## src/rtl/stat_rd_arb.sv

```systemverilog
// Round-robin arbiter sharing stat_pkt's single read port between N_REQ requesters.
// One read in flight; a read with no rd_data_val_i within TIMEOUT cycles completes with an error.
module stat_rd_arb #(
    parameter int N_REQ   = 3,
    parameter int A_WIDTH = 3,
    parameter int D_WIDTH = 32,
    parameter int TIMEOUT = 16
) (
    input  logic                       clk_i,
    input  logic                       rst_i,
    input  logic [N_REQ-1:0]           req_i,
    input  logic [N_REQ*A_WIDTH-1:0]   req_flow_num_i,
    output logic [N_REQ-1:0]           ack_o,
    output logic [D_WIDTH-1:0]         ack_data_o,
    output logic                       ack_err_o,
    output logic                       busy_o,
    output logic [15:0]                err_cnt_o,
    output logic                       rd_stb_o,
    output logic [A_WIDTH-1:0]         rd_flow_num_o,
    input  logic [D_WIDTH-1:0]         rd_data_i,
    input  logic                       rd_data_val_i
);
    localparam int IW = $clog2(N_REQ);
    localparam int TW = $clog2(TIMEOUT);

    typedef enum logic {IDLE = 1'b0, WAIT = 1'b1} state_t;

    state_t             state, state_nxt;
    logic [IW-1:0]      gnt_q, gnt_nxt;
    logic [IW-1:0]      rr_ptr, rr_nxt;
    logic [TW-1:0]      timer, timer_nxt;
    logic               stb_nxt, err_nxt, busy_nxt;
    logic [A_WIDTH-1:0] flow_nxt;
    logic [N_REQ-1:0]   ack_nxt;
    logic [D_WIDTH-1:0] data_nxt;
    logic [15:0]        cnt_nxt;

    logic [A_WIDTH-1:0] flow [N_REQ];
    for (genvar k = 0; k < N_REQ; k++) begin : g_flow
        assign flow[k] = req_flow_num_i[k*A_WIDTH +: A_WIDTH];
    end

    // The requester being acked this cycle is masked so a held request cannot win twice in a row.
    logic [N_REQ-1:0] eligible;
    logic [IW-1:0]    cand;
    logic [IW-1:0]    pick;
    logic             pick_vld;

    always_comb begin
        eligible = req_i & ~ack_o;
        cand     = '0;
        pick     = '0;
        pick_vld = 1'b0;
        for (int i = 0; i < N_REQ; i++) begin
            cand = (int'(rr_ptr) + i >= N_REQ) ? IW'(int'(rr_ptr) + i - N_REQ)
                                               : IW'(int'(rr_ptr) + i);
            if (!pick_vld && eligible[cand]) begin
                pick_vld = 1'b1;
                pick     = cand;
            end
        end
    end

    always_comb begin
        state_nxt = state;
        gnt_nxt   = gnt_q;
        rr_nxt    = rr_ptr;
        timer_nxt = timer;
        stb_nxt   = 1'b0;
        flow_nxt  = rd_flow_num_o;
        ack_nxt   = '0;
        data_nxt  = '0;
        err_nxt   = 1'b0;
        busy_nxt  = busy_o;
        cnt_nxt   = err_cnt_o;
        unique case (state)
            IDLE: begin
                if (pick_vld) begin
                    state_nxt = WAIT;
                    gnt_nxt   = pick;
                    rr_nxt    = (pick == IW'(N_REQ - 1)) ? '0 : pick + 1'b1;
                    timer_nxt = '0;
                    stb_nxt   = 1'b1;
                    flow_nxt  = flow[pick];
                    busy_nxt  = 1'b1;
                end
            end
            WAIT: begin
                // Data arriving on the last allowed cycle beats the timeout.
                if (rd_data_val_i) begin
                    state_nxt      = IDLE;
                    ack_nxt[gnt_q] = 1'b1;
                    data_nxt       = rd_data_i;
                    busy_nxt       = 1'b0;
                end else if (timer == TW'(TIMEOUT - 1)) begin
                    state_nxt      = IDLE;
                    ack_nxt[gnt_q] = 1'b1;
                    err_nxt        = 1'b1;
                    busy_nxt       = 1'b0;
                    if (err_cnt_o != 16'hFFFF)
                        cnt_nxt = err_cnt_o + 16'd1;
                end else begin
                    timer_nxt = timer + 1'b1;
                end
            end
        endcase
    end

    always_ff @(posedge clk_i) begin
        if (rst_i) begin
            state         <= IDLE;
            gnt_q         <= '0;
            rr_ptr        <= '0;
            timer         <= '0;
            rd_stb_o      <= 1'b0;
            rd_flow_num_o <= '0;
            ack_o         <= '0;
            ack_data_o    <= '0;
            ack_err_o     <= 1'b0;
            busy_o        <= 1'b0;
            err_cnt_o     <= '0;
        end else begin
            state         <= state_nxt;
            gnt_q         <= gnt_nxt;
            rr_ptr        <= rr_nxt;
            timer         <= timer_nxt;
            rd_stb_o      <= stb_nxt;
            rd_flow_num_o <= flow_nxt;
            ack_o         <= ack_nxt;
            ack_data_o    <= data_nxt;
            ack_err_o     <= err_nxt;
            busy_o        <= busy_nxt;
            err_cnt_o     <= cnt_nxt;
        end
    end
endmodule

```

## config.mk

```make
export PLATFORM = asap7
export DESIGN_NAME = stat_rd_arb
export DESIGN_NICKNAME = d
export VERILOG_FILES = /design/src/rtl/stat_rd_arb.sv
export SDC_FILE = /design/constraint.sdc
export NUM_CORES = 1
export LEC_CHECK = 0
export ABC_AREA = 1
export BUFFER_PORTS_ARGS = -buffer_cell BUFx4_ASAP7_75t_R
export CAP_MARGIN = 10
export CELL_PAD_IN_SITES_DETAIL_PLACEMENT = 0
export CELL_PAD_IN_SITES_GLOBAL_PLACEMENT = 1
export CORE_ASPECT_RATIO = 0.5
export CORE_UTILIZATION = 38
export CORNER = BC
export DETAILED_ROUTE_END_ITERATION = 12
export PLACE_DENSITY = 0.89
export SYNTH_ARGS = -nofsm -noshare
export SYNTH_HDL_FRONTEND = slang
export SYNTH_SLANG_ARGS = --single-unit
```

## constraint.sdc

```tcl
# times in ps, capacitances in fF
create_clock -name clk_i -period 498 [get_ports clk_i]
set_clock_uncertainty 20 [all_clocks]
set_input_delay 0 -clock clk_i [delete_from_list [all_inputs] [get_ports clk_i]]
set_output_delay 0 -clock clk_i [all_outputs]
set_load 2 [all_outputs]
```

## Yosys cells after proc, flatten, opt, wreduce, memory -nomap -nowiden

Index checks and enable logic that the tools add are counted.

| cells by class | value |
|---|---|
| add/sub/neg operators | 8 |
| order comparisons | 9 |
| equality and inequality tests | 7 |
| multiplexer cells | 36 |
| bitwise logic cells | 5 |
| reduce and logical (&&, ||, !) cells | 13 |

Operators with widths:

| cell | count |
|---|---|
| $add 16x1->16 const B | 1 |
| $ne 16x16->1 const B | 1 |
| $mux 1 | 14 |
| $mux 2 | 7 |
| $lt 2x3->1 const B | 4 |
| $mux 3 | 4 |
| $mux 4 | 3 |
| $pmux 4 s2 | 1 |
| $bmux 1 s2 | 3 |
| $bmux 3 s2 | 1 |
| $ge 3x2->1 const B | 2 |
| $ne 2x2->1 const B | 3 |
| $reduce_or 3->1 | 2 |
| $add 4x1->4 const B | 1 |
| $eq 4x4->1 const B | 1 |
| $pmux 1 s2 | 2 |
| $reduce_and 2->1 | 2 |
| $reduce_and 4->1 | 1 |
| $reduce_or 2->1 | 2 |
| $sub 2x1->2 const B | 2 |
| $add 2x1->3 const B | 1 |
| $add 2x2->3 const B | 1 |
| $and 3x3->3 | 1 |
| $ge 3x3->1 const B | 1 |
| 13 further kinds | 17 |

| storage, ports and cells | value |
|---|---|
| flip-flop bits (word level) | 66 |
| output and inout bits | 57 |
| logic and storage cells | 89 |

## Longest topological paths before layout

Gate-level depths: netlist of run 1.

| logic depth | value |
|---|---|
| word-level depth | 15 |
| depth in mapped cells | 11 |

## Least setup slack after synthesis of run 1

OpenSTA, ideal clock, no wires.

| path | value |
|---|---|
| path type | reg2reg |
| start point | register gnt_q[0] (netlist name) |
| end point | register gnt_q[1] |
| setup time | 15.1 ps |
| arrival | 204.5 ps |
| required time | 462.9 ps |
| path slack | 258.4 ps |
| cell stages (with the launch flop) | 11 |
| path buffers | 1 |
| period minus slack after synthesis | 239.6 ps |
| path through | DFFHQNx1 -> INVx3 -> NAND2x2 -> NAND2x2 -> NOR2x1 -> NOR2x1 -> NAND2x2 -> OAI21x1 -> BUFx6f -> AND2x2 -> OA21x2 |

RTL lines:

| what | RTL line | RTL |
|---|---|---|
| end signal: assignment | 124 | `gnt_q <= gnt_nxt;` |
| end: declaration | 29 | `logic [IW-1:0] gnt_q, gnt_nxt;` |

==> results of run 1 <==
==> logic make-up (layout without fill, tap and decap cells) <==
family / count (synthesis) / count (layout) / synth area share
simple gates: 147 / 147 / 0.341
buf+inv: 102 / 403 / 0.115
flops: 65 / 65 / 0.427
compound gates: 46 / 46 / 0.117
==> synth_stat cells <==
master,n
AND2x2,12
OAI22x1,1
AOI211x1,3
NAND2x1,26
AND5x1,5
INVx1,81
OA21x2,16
OR3x1,1
NOR2x1,33
OAI21x1,12
OR4x1,3
AND3x1,10
NOR2x2,1
INVx2,4
AND4x1,33
AOI21x1,9
BUFx2,13
BUFx3,1
OR5x1,1
AO21x1,5
DFFHQNx1,65
NOR3x1,7
NAND3x1,9
AND2x4,1
BUFx6f,1
NAND2x2,5
INVx3,2
==> state kept, by name, indices dropped and copies added, names as in the netlist <==
name           cells
ack_data_o        32
ack_err_o          1
ack_o              3
busy_o             1
err_cnt_o         16
gnt_q              2
rd_flow_num_o      3
rd_stb_o           1
rr_ptr             1
state              1
timer              4
==> routing by layer <==
metal	up-vias	routed length [um]	global-route usage
M7	-	1	0
M4	88	71	0.0292
M1	1740	-	-
M6	2	0	0
M5	2	87	0.0325
M2	2081	399	0.145
M3	193	562	0.156
==> worst max-delay path by stage <==
stage | slack (ps) | depth (start not counted) | startpoint | endpoint
floorplan | 258 | 10 | gnt_q[0] | gnt_q[1]
global placement | 219 | 10 | gnt_q[0] | timer[2]
detailed placement | 216 | 10 | gnt_q[0] | timer[1]
CTS | 219 | 10 | gnt_q[0] | timer[1]
global route | 198 | 9 | state | rd_flow_num_o[2]
finish | 207 | 12 | gnt_q[0] | rd_flow_num_o[0]
==> layout make-up <==
class / instances / area (sq um)
clock inverter: 2 / 0.146
multi-input combinational: 193 / 20.3
inverter: 87 / 3.92
sequential: 65 / 19.0
fill: 562 / 43.2
clock buffer: 14 / 2.06
tap: 56 / 1.63
timing repair buffer: 300 / 24.9
==> timing repair <==
| item | in CTS | in global routing |
|---|---|---|
| resized for setup | 0 | 0 |
| endpoints found under the hold margin | 57 | 41 |
| hold buffers | 107 | 89 |
| setup endpoints to repair | 0 | 0 |
| setup buffers | 0 | 0 |
==> power breakdown <==
part / internal [mW] / switching [mW]
logic: 0.115 / 0.137
clock network: 0.108 / 0.0747
registers: 0.226 / 0.0127
total: 0.449 / 0.225
==> critical path: cells and delay by family (launching register included) <==
kind,cells,cell delay [ps]
AOI/OAI and AO/OA,2,51
buffers and inverters,3,43
DFF,1,59
and+or+nand+nor,7,107
==> impl_metrics.ini, run 1 <==
[timing]
timing.hold.ws_ps = 3.01
hold_viol_final = 0
fmax_ghz = 3.43
period_needed_ps = 291
setup_ws_ps = 207
finalSetupViolations = 0
tightestPinTransition_ps = 194
rsz0062_at_grt = no
maxSlewHeadroom = 0.393
finalCritPeriodShare = 0.585
slew_viol_final = 0
fin_tns_setup_ps = 0

[global_route]
grt_usage = 0.0745
grt_max_degree = 45
grt.overflow.total = 0
grt_pass1_vias = 3585
grt_pass1_wl_um = 1570

[floorplanning]
die-area_sq_um = 167
core_sq_um = 115
die_w_um = 17.3
initial_core_util = 0.386
io_pins = 104
rows = 28
die_h_um = 9.64

[critical_path]
startpoint_type = register
worst_path_largest_cell_delay_ps = 59
crit_path_frequent_cell = NAND2x2
rr_worst_depth = 12
worstPathMaxFanout = 13
worstPathRequired_ps = 518
crit_type = register to register
path_cells = INVx3, NAND2x2, NAND2x2, NOR2x1, NOR2x1, NAND2x2, OAI21x1, AND2x2, OAI21x1, NAND2x1, BUFx2, BUFx2
cp.arrival_ps = 311
ff2ff_setup_slack_ps = 207
worst_path_max_delay_cell = DFFHQNx1
end_kind = register
r2r-end = rd_flow_num_o[0]
r2r_start = gnt_q[0]

[cells_and_area]
antenna_cells = 0
instances_no_fill = 717
layout.nets = 703
mostFrequentLayoutCells = 196 x BUFx2, 112 x BUFx4, 81 x INVx1, 65 x DFFHQNx1
design_area_sq_um = 71.9
final_common_cell = BUFx2
drive_above_1_share = 0.540
fin_util = 0.625
area_growth_pct = 62.1

[yosys]
synthCells = 360
syn-cell-area_sq_um = 44.4
yosys.area.top_type = DFFHQNx1
synth_area_leaders = DFFHQNx1 43%, INVx1 8.0%, AND4x1 7.6%, NOR2x1 6.5%, NAND2x1 5.1%
ys.warnings.count = 1
seq_area_frac_synth = 0.427
synth_top_area_frac = 0.427
syn_avg_cell_area_sq_um = 0.123
yosys.cell_types.count = 27
synth-seq-cells = 65
syn_nets = 407

[route]
ant_nets = 0
routed_wl_um = 1120
vias = 4106
firstDrtPassIters = 4
viasPerCell = 5.73
wl_per_cell_um = 1.57
drt_iter0_drc = 44
drc = 0

[clock_network]
h-tree-depth = 3
clk_latency_ps = 46
cts_buffers = 9
clk_root_buffer_cell = BUFx4
clkTransAtPathRegs_ps = 16
cts_tree = done
clockBufferDepth = 2
clock-sinks = 65

[place]
dpl.cell_count = 505
place_hpwl_um = 660
portBuffers = 103
pre_cts_slack_ps = 216
dpl_cell_area_sq_um = 55.4
gp_congestion = 0.544

[worst_hold_path]
worstHoldStart = req_i[0]
hold_path.class = input port to register
holdPathStages = 5
holdPathEnd = gnt_q[0]

[power]
power.leakage_nw = 45.9
p_total_uw = 673
ir_worst_vdd_uv = 2950
p_per_area_mw_per_mm2 = 9360

[job]
drv_cap = 0

[outcome]
status = complete, no violations
(Power assumes the default switching activity.)
==> run 2, diff against run 1 <==
Clock period 498 ps to 270 ps, I/O delays scaled along.
==> impl_metrics.ini, run 2 (same netlist as run 1, synthesis figures left out) <==
[outcome]
status = complete, but fails checks
violations = hold timing

[timing]
slew_viol_final = 0
rsz0062_at_grt = no
fmax_ghz = 3.91
finalCritPeriodShare = 0.946
finalSetupViolations = 0
timing.hold.ws_ps = -0.101
tightestPinTransition_ps = 85.6
fin_tns_setup_ps = 0
period_needed_ps = 256
hold_viol_final = 1
maxSlewHeadroom = 0.732

[clock_network]
clockBufferDepth = 2
cts_tree = done
cts_buffers = 9
h-tree-depth = 3
clk_root_buffer_cell = BUFx4
clkTransAtPathRegs_ps = 17
clk_latency_ps = 47
cts_resized = 0
clock-sinks = 65

[cells_and_area]
antenna_cells = 0
largest_register_ffs = 32
reg.largest.list = ack_data_o: 32 flops, err_cnt_o: 16 flops, timer: 4 flops
n_fill_cell = 544
seqCellArea_sq_um = 19.0
mostFrequentLayoutCells = 204 x BUFx2, 112 x BUFx4, 81 x INVx1, 65 x DFFHQNx1
fin_util = 0.631
drive_above_1_share = 0.547
layout.nets = 713
area_growth_pct = 63.7
multiInputGateArea_sq_um = 20.3
final_common_cell = BUFx2
regMostFlops = ack_data_o

[floorplanning]
die-area_sq_um = 167
initial_core_util = 0.386
die_w_um = 17.3
io_pins = 104
core_sq_um = 115
die_h_um = 9.64
rows = 28

[route]
wl_per_cell_um = 1.56
dr_wl_m4_um = 89
vias = 4133
routed_wl_um = 1130
drc = 0
ant_nets = 0
viasPerCell = 5.69
top_layer_used = M7
wl_m3_um = 581
wl_m2_um = 387
firstDrtPassIters = 4
drt_iter0_drc = 54

[power]
power.leakage_nw = 46.4
ir_worst_vdd_uv = 5420
p_per_area_mw_per_mm2 = 16800

[global_route]
grt_pass1_wl_um = 1550
grt_max_degree = 45
grt.overflow.total = 0
grt_pass1_vias = 3666
grt_usage = 0.0726

[critical_path]
path_delay_family = simple AND/OR/NAND/NOR gates
crit_type = register to register
path_cells = INVx3, NAND2x2, NAND2x2, NOR2x1, NOR2x1, NAND2x2, OAI21x1, BUFx6f, AND2x2, OAI21x1, NAND2x1
crit_path_frequent_cell = NAND2x2
end_kind = register
worstPathRequired_ps = 290
crit_buf_inv = 2
startpoint_type = register
worst_path_largest_cell_delay_ps = 60
cp.arrival_ps = 276
worst_path_max_delay_cell = DFFHQNx1
worstPathMaxFanout = 10

[place]
portBuffers = 103
place_hpwl_um = 655
gp_congestion = 0.561

[worst_hold_path]
hold_path.class = input port to register

[job]
drv_cap = 0
run 2: layout make-up:
| class | instances | share of cell area |
|---|---|---|
| Sequential cell | 65 | 0.261 |
| Tap cell | 56 | 0.0225 |
| Inverter | 87 | 0.0540 |
| Multi-Input combinational cell | 193 | 0.280 |
| Timing Repair Buffer | 310 | 0.355 |
| Clock buffer | 12 | 0.0229 |
| Clock inverter | 4 | 0.00522 |
run 2: final timing paths:
kind,cells past startpoint,slack [ps],start,to
setup / recovery,11,14,gnt_q[0],rd_flow_num_o[2]
hold / removal,8,-0.1,req_flow_num_i[5],rd_flow_num_o[2]
setup reg to reg,11,14,gnt_q[0],rd_flow_num_o[2]
hold reg to reg,1,16,err_cnt_o[15],err_cnt_o[15]
run 2: stage by stage:
stage	cell area [sq um]	instances	setup WS, ps	power (mW)	hold slack (ps)
final	72.7	727	14.5	1.22	-0.101
after global routing	72.7	727	6.75	1.25	0.269
after CTS	65.6	630	17.0	1.18	-34.9
after detailed placement	55.8	508	13.6	0.836	-1.09
after global placement	55.8	508	17.4	0.834	-1.25
after floorplan	44.4	360	30.4	0.752	-19.0
run 2: timing repair:
item / in CTS / in global routing
setup buffers: 0 / 0
setup endpoints to repair: 0 / 0
hold buffers: 106 / 97
endpoints found under the hold margin: 59 / 41
run 2: power breakdown:
group	internal [mW]	total [mW]	switching, mW
Clock	0.169	0.315	0.146
Combinational	0.212	0.464	0.253
Sequential	0.416	0.438	0.0225
run 2: per-layer routing:
| metal | GRT usage | up-vias |
|---|---|---|
| M6 | 0 | 2 |
| M7 | 0 | - |
| M1 | - | 1760 |
| M4 | 0.0285 | 91 |
| M2 | 0.144 | 2049 |
| M3 | 0.150 | 229 |
| M5 | 0.0315 | 2 |
run 2: worst reg2reg max path: cells and delay by family, from the launching register on:
kind	cells	stage delay, ps
DFF	1	60
AOI/OAI and AO/OA	2	27
and+or+nand+nor	7	102
buffers and inverters	2	40
==> run 3, diff against run 2 <==
==> constraint.sdc (replaced) <==
# times in ps, capacitances in fF
create_clock -name clk_i -period 270 [get_ports clk_i]
set_clock_uncertainty 20 [all_clocks]
set_input_delay 54 -clock clk_i [delete_from_list [all_inputs] [get_ports clk_i]]
set_output_delay 54 -clock clk_i [all_outputs]
set_load 2 [all_outputs]
==> impl_metrics.ini, run 3 (same netlist as run 1, synthesis figures left out) <==
[power]
ir_worst_vdd_uv = 6210
p_per_area_mw_per_mm2 = 20500
power.leakage_nw = 38.0

[timing]
tightestPinTransition_ps = 71.2
rsz0062_at_grt = no
hold_viol_final = 0
fin_tns_setup_ps = 0
finalSetupViolations = 0
finalCritPeriodShare = 0.938
slew_viol_final = 0
fmax_ghz = 3.95
period_needed_ps = 253
maxSlewHeadroom = 0.777

[cells_and_area]
largest_register_ffs = 32
reg.largest.list = ack_data_o: 32 flops, err_cnt_o: 16 flops, timer: 4 flops
regMostFlops = ack_data_o
n_fill_cell = 583
mostFrequentLayoutCells = 112 x BUFx4, 81 x INVx1, 65 x DFFHQNx1, 33 x NOR2x1, 33 x AND4x1
area_growth_pct = 33.8
antenna_cells = 0
drive_above_1_share = 0.368
instances_no_fill = 537
final_common_cell = BUFx4
layout.nets = 523

[clock_network]
cts_resized = 0
clk_root_buffer_cell = BUFx4
cts_buffers = 9
clock-sinks = 65
clk_latency_ps = 47
clockBufferDepth = 2
clkTransAtPathRegs_ps = 18
h-tree-depth = 3
cts_tree = done

[critical_path]
ff2ff_setup_slack_ps = 17
worstPathRequired_ps = 290
worstPathMaxFanout = 11
rr_worst_depth = 11
startpoint_type = register
r2r_start = gnt_q[0]
crit_type = register to register
r2r-end = rd_flow_num_o[2]
end_kind = register
cp.arrival_ps = 273

[route]
ant_nets = 0
dr_wl_m4_um = 76
drt_iter0_drc = 27
viasPerCell = 6.00
vias = 3223
routed_wl_um = 869
firstDrtPassIters = 4
drc = 0
wl_m3_um = 385
wl_per_cell_um = 1.62
wl_m2_um = 340

[floorplanning]
core_sq_um = 115
io_pins = 104
die_h_um = 9.64
die_w_um = 17.3
initial_core_util = 0.386
rows = 28
die-area_sq_um = 167

[worst_hold_path]
holdPathEnd = ack_data_o[16]
hold_path.class = input port to register
worstHoldStart = rd_data_i[16]
holdPathStages = 2

[place]
place_hpwl_um = 665
portBuffers = 103
dpl.cell_count = 511
gp_congestion = 0.547

[global_route]
grt_pass1_wl_um = 1390
grt_usage = 0.0657
grt.overflow.total = 0
grt_max_degree = 53
grt_pass1_vias = 3135

[outcome]
status = complete, no violations

[job]
drv_cap = 0
## run 3: worst max path at each step
stage | endpoint | depth (start not counted) | slack, ps | startpoint
floorplan | gnt_q[1] | 10 | 30 | gnt_q[0]
global placement | rd_flow_num_o[2] | 11 | 19 | gnt_q[0]
detailed placement | rd_flow_num_o[0] | 11 | 16 | gnt_q[0]
CTS | rd_flow_num_o[0] | 11 | 20 | gnt_q[0]
global route | rd_flow_num_o[1] | 11 | 9 | gnt_q[0]
finish | rd_flow_num_o[2] | 11 | 17 | gnt_q[0]
## run 3: final cells by class
class                   count  area, sq um  share of cell area
inverters                  87         3.92              0.0660
repair buffers            120         12.0               0.202
multi-input cells         193         20.3               0.342
clock inverters             3        0.248             0.00417
flip-flops and latches     65         19.0               0.319
well taps                  56         1.63              0.0275
clock buffers              13         2.35              0.0395
## run 3: stage by stage
| stage | setup WS (ps) | instance area, sq um | util | hold WS, ps | total power, mW |
|---|---|---|---|---|---|
| after CTS | 20.4 | 58.7 | 0.510 | 0.910 | 1.22 |
| final | 16.6 | 59.4 | 0.516 | 2.16 | 1.22 |
| after detailed placement | 15.9 | 56.1 | 0.487 | 16.8 | 0.838 |
| after global placement | 19.3 | 56.1 | 0.487 | 16.2 | 0.836 |
| after floorplan | 30.4 | 44.4 | - | 15.3 | 0.752 |
| after global routing | 8.56 | 59.4 | 0.516 | 0.0360 | 1.25 |
## run 3: routing by layer
layer / track usage / vias to the layer above / share of wire
M7: 0 / - / 0
M6: 0 / 0 / 0
M5: 0.0333 / 0 / 0.078
M4: 0.0329 / 80 / 0.087
M3: 0.122 / 177 / 0.44
M2: 0.135 / 1586 / 0.39
M1: - / 1380 / -
## run 3: timing repair
action / 4_1_cts / 5_1_grt
endpoints found under the hold margin: 0 / 10
setup buffers: 0 / 0
hold buffers: 0 / 10
## run 3: power by group
part           leakage, nW  switching, mW  total, mW  internal [mW]
logic                 25.1          0.232      0.390          0.157
clock network         2.32          0.146      0.389          0.242
registers             10.7         0.0221      0.438          0.416
## run 3: critical path, cell delays in order (launching register included)
cell and delay (ps):
DFFHQNx1 59, INVx3 17, NAND2x2 18, NAND2x2 18, NOR2x1 11, NOR2x1 17
NAND2x2 10, OAI21x1 17, BUFx6f 21, AND2x2 17, OAI21x1 7, NAND2x1 10
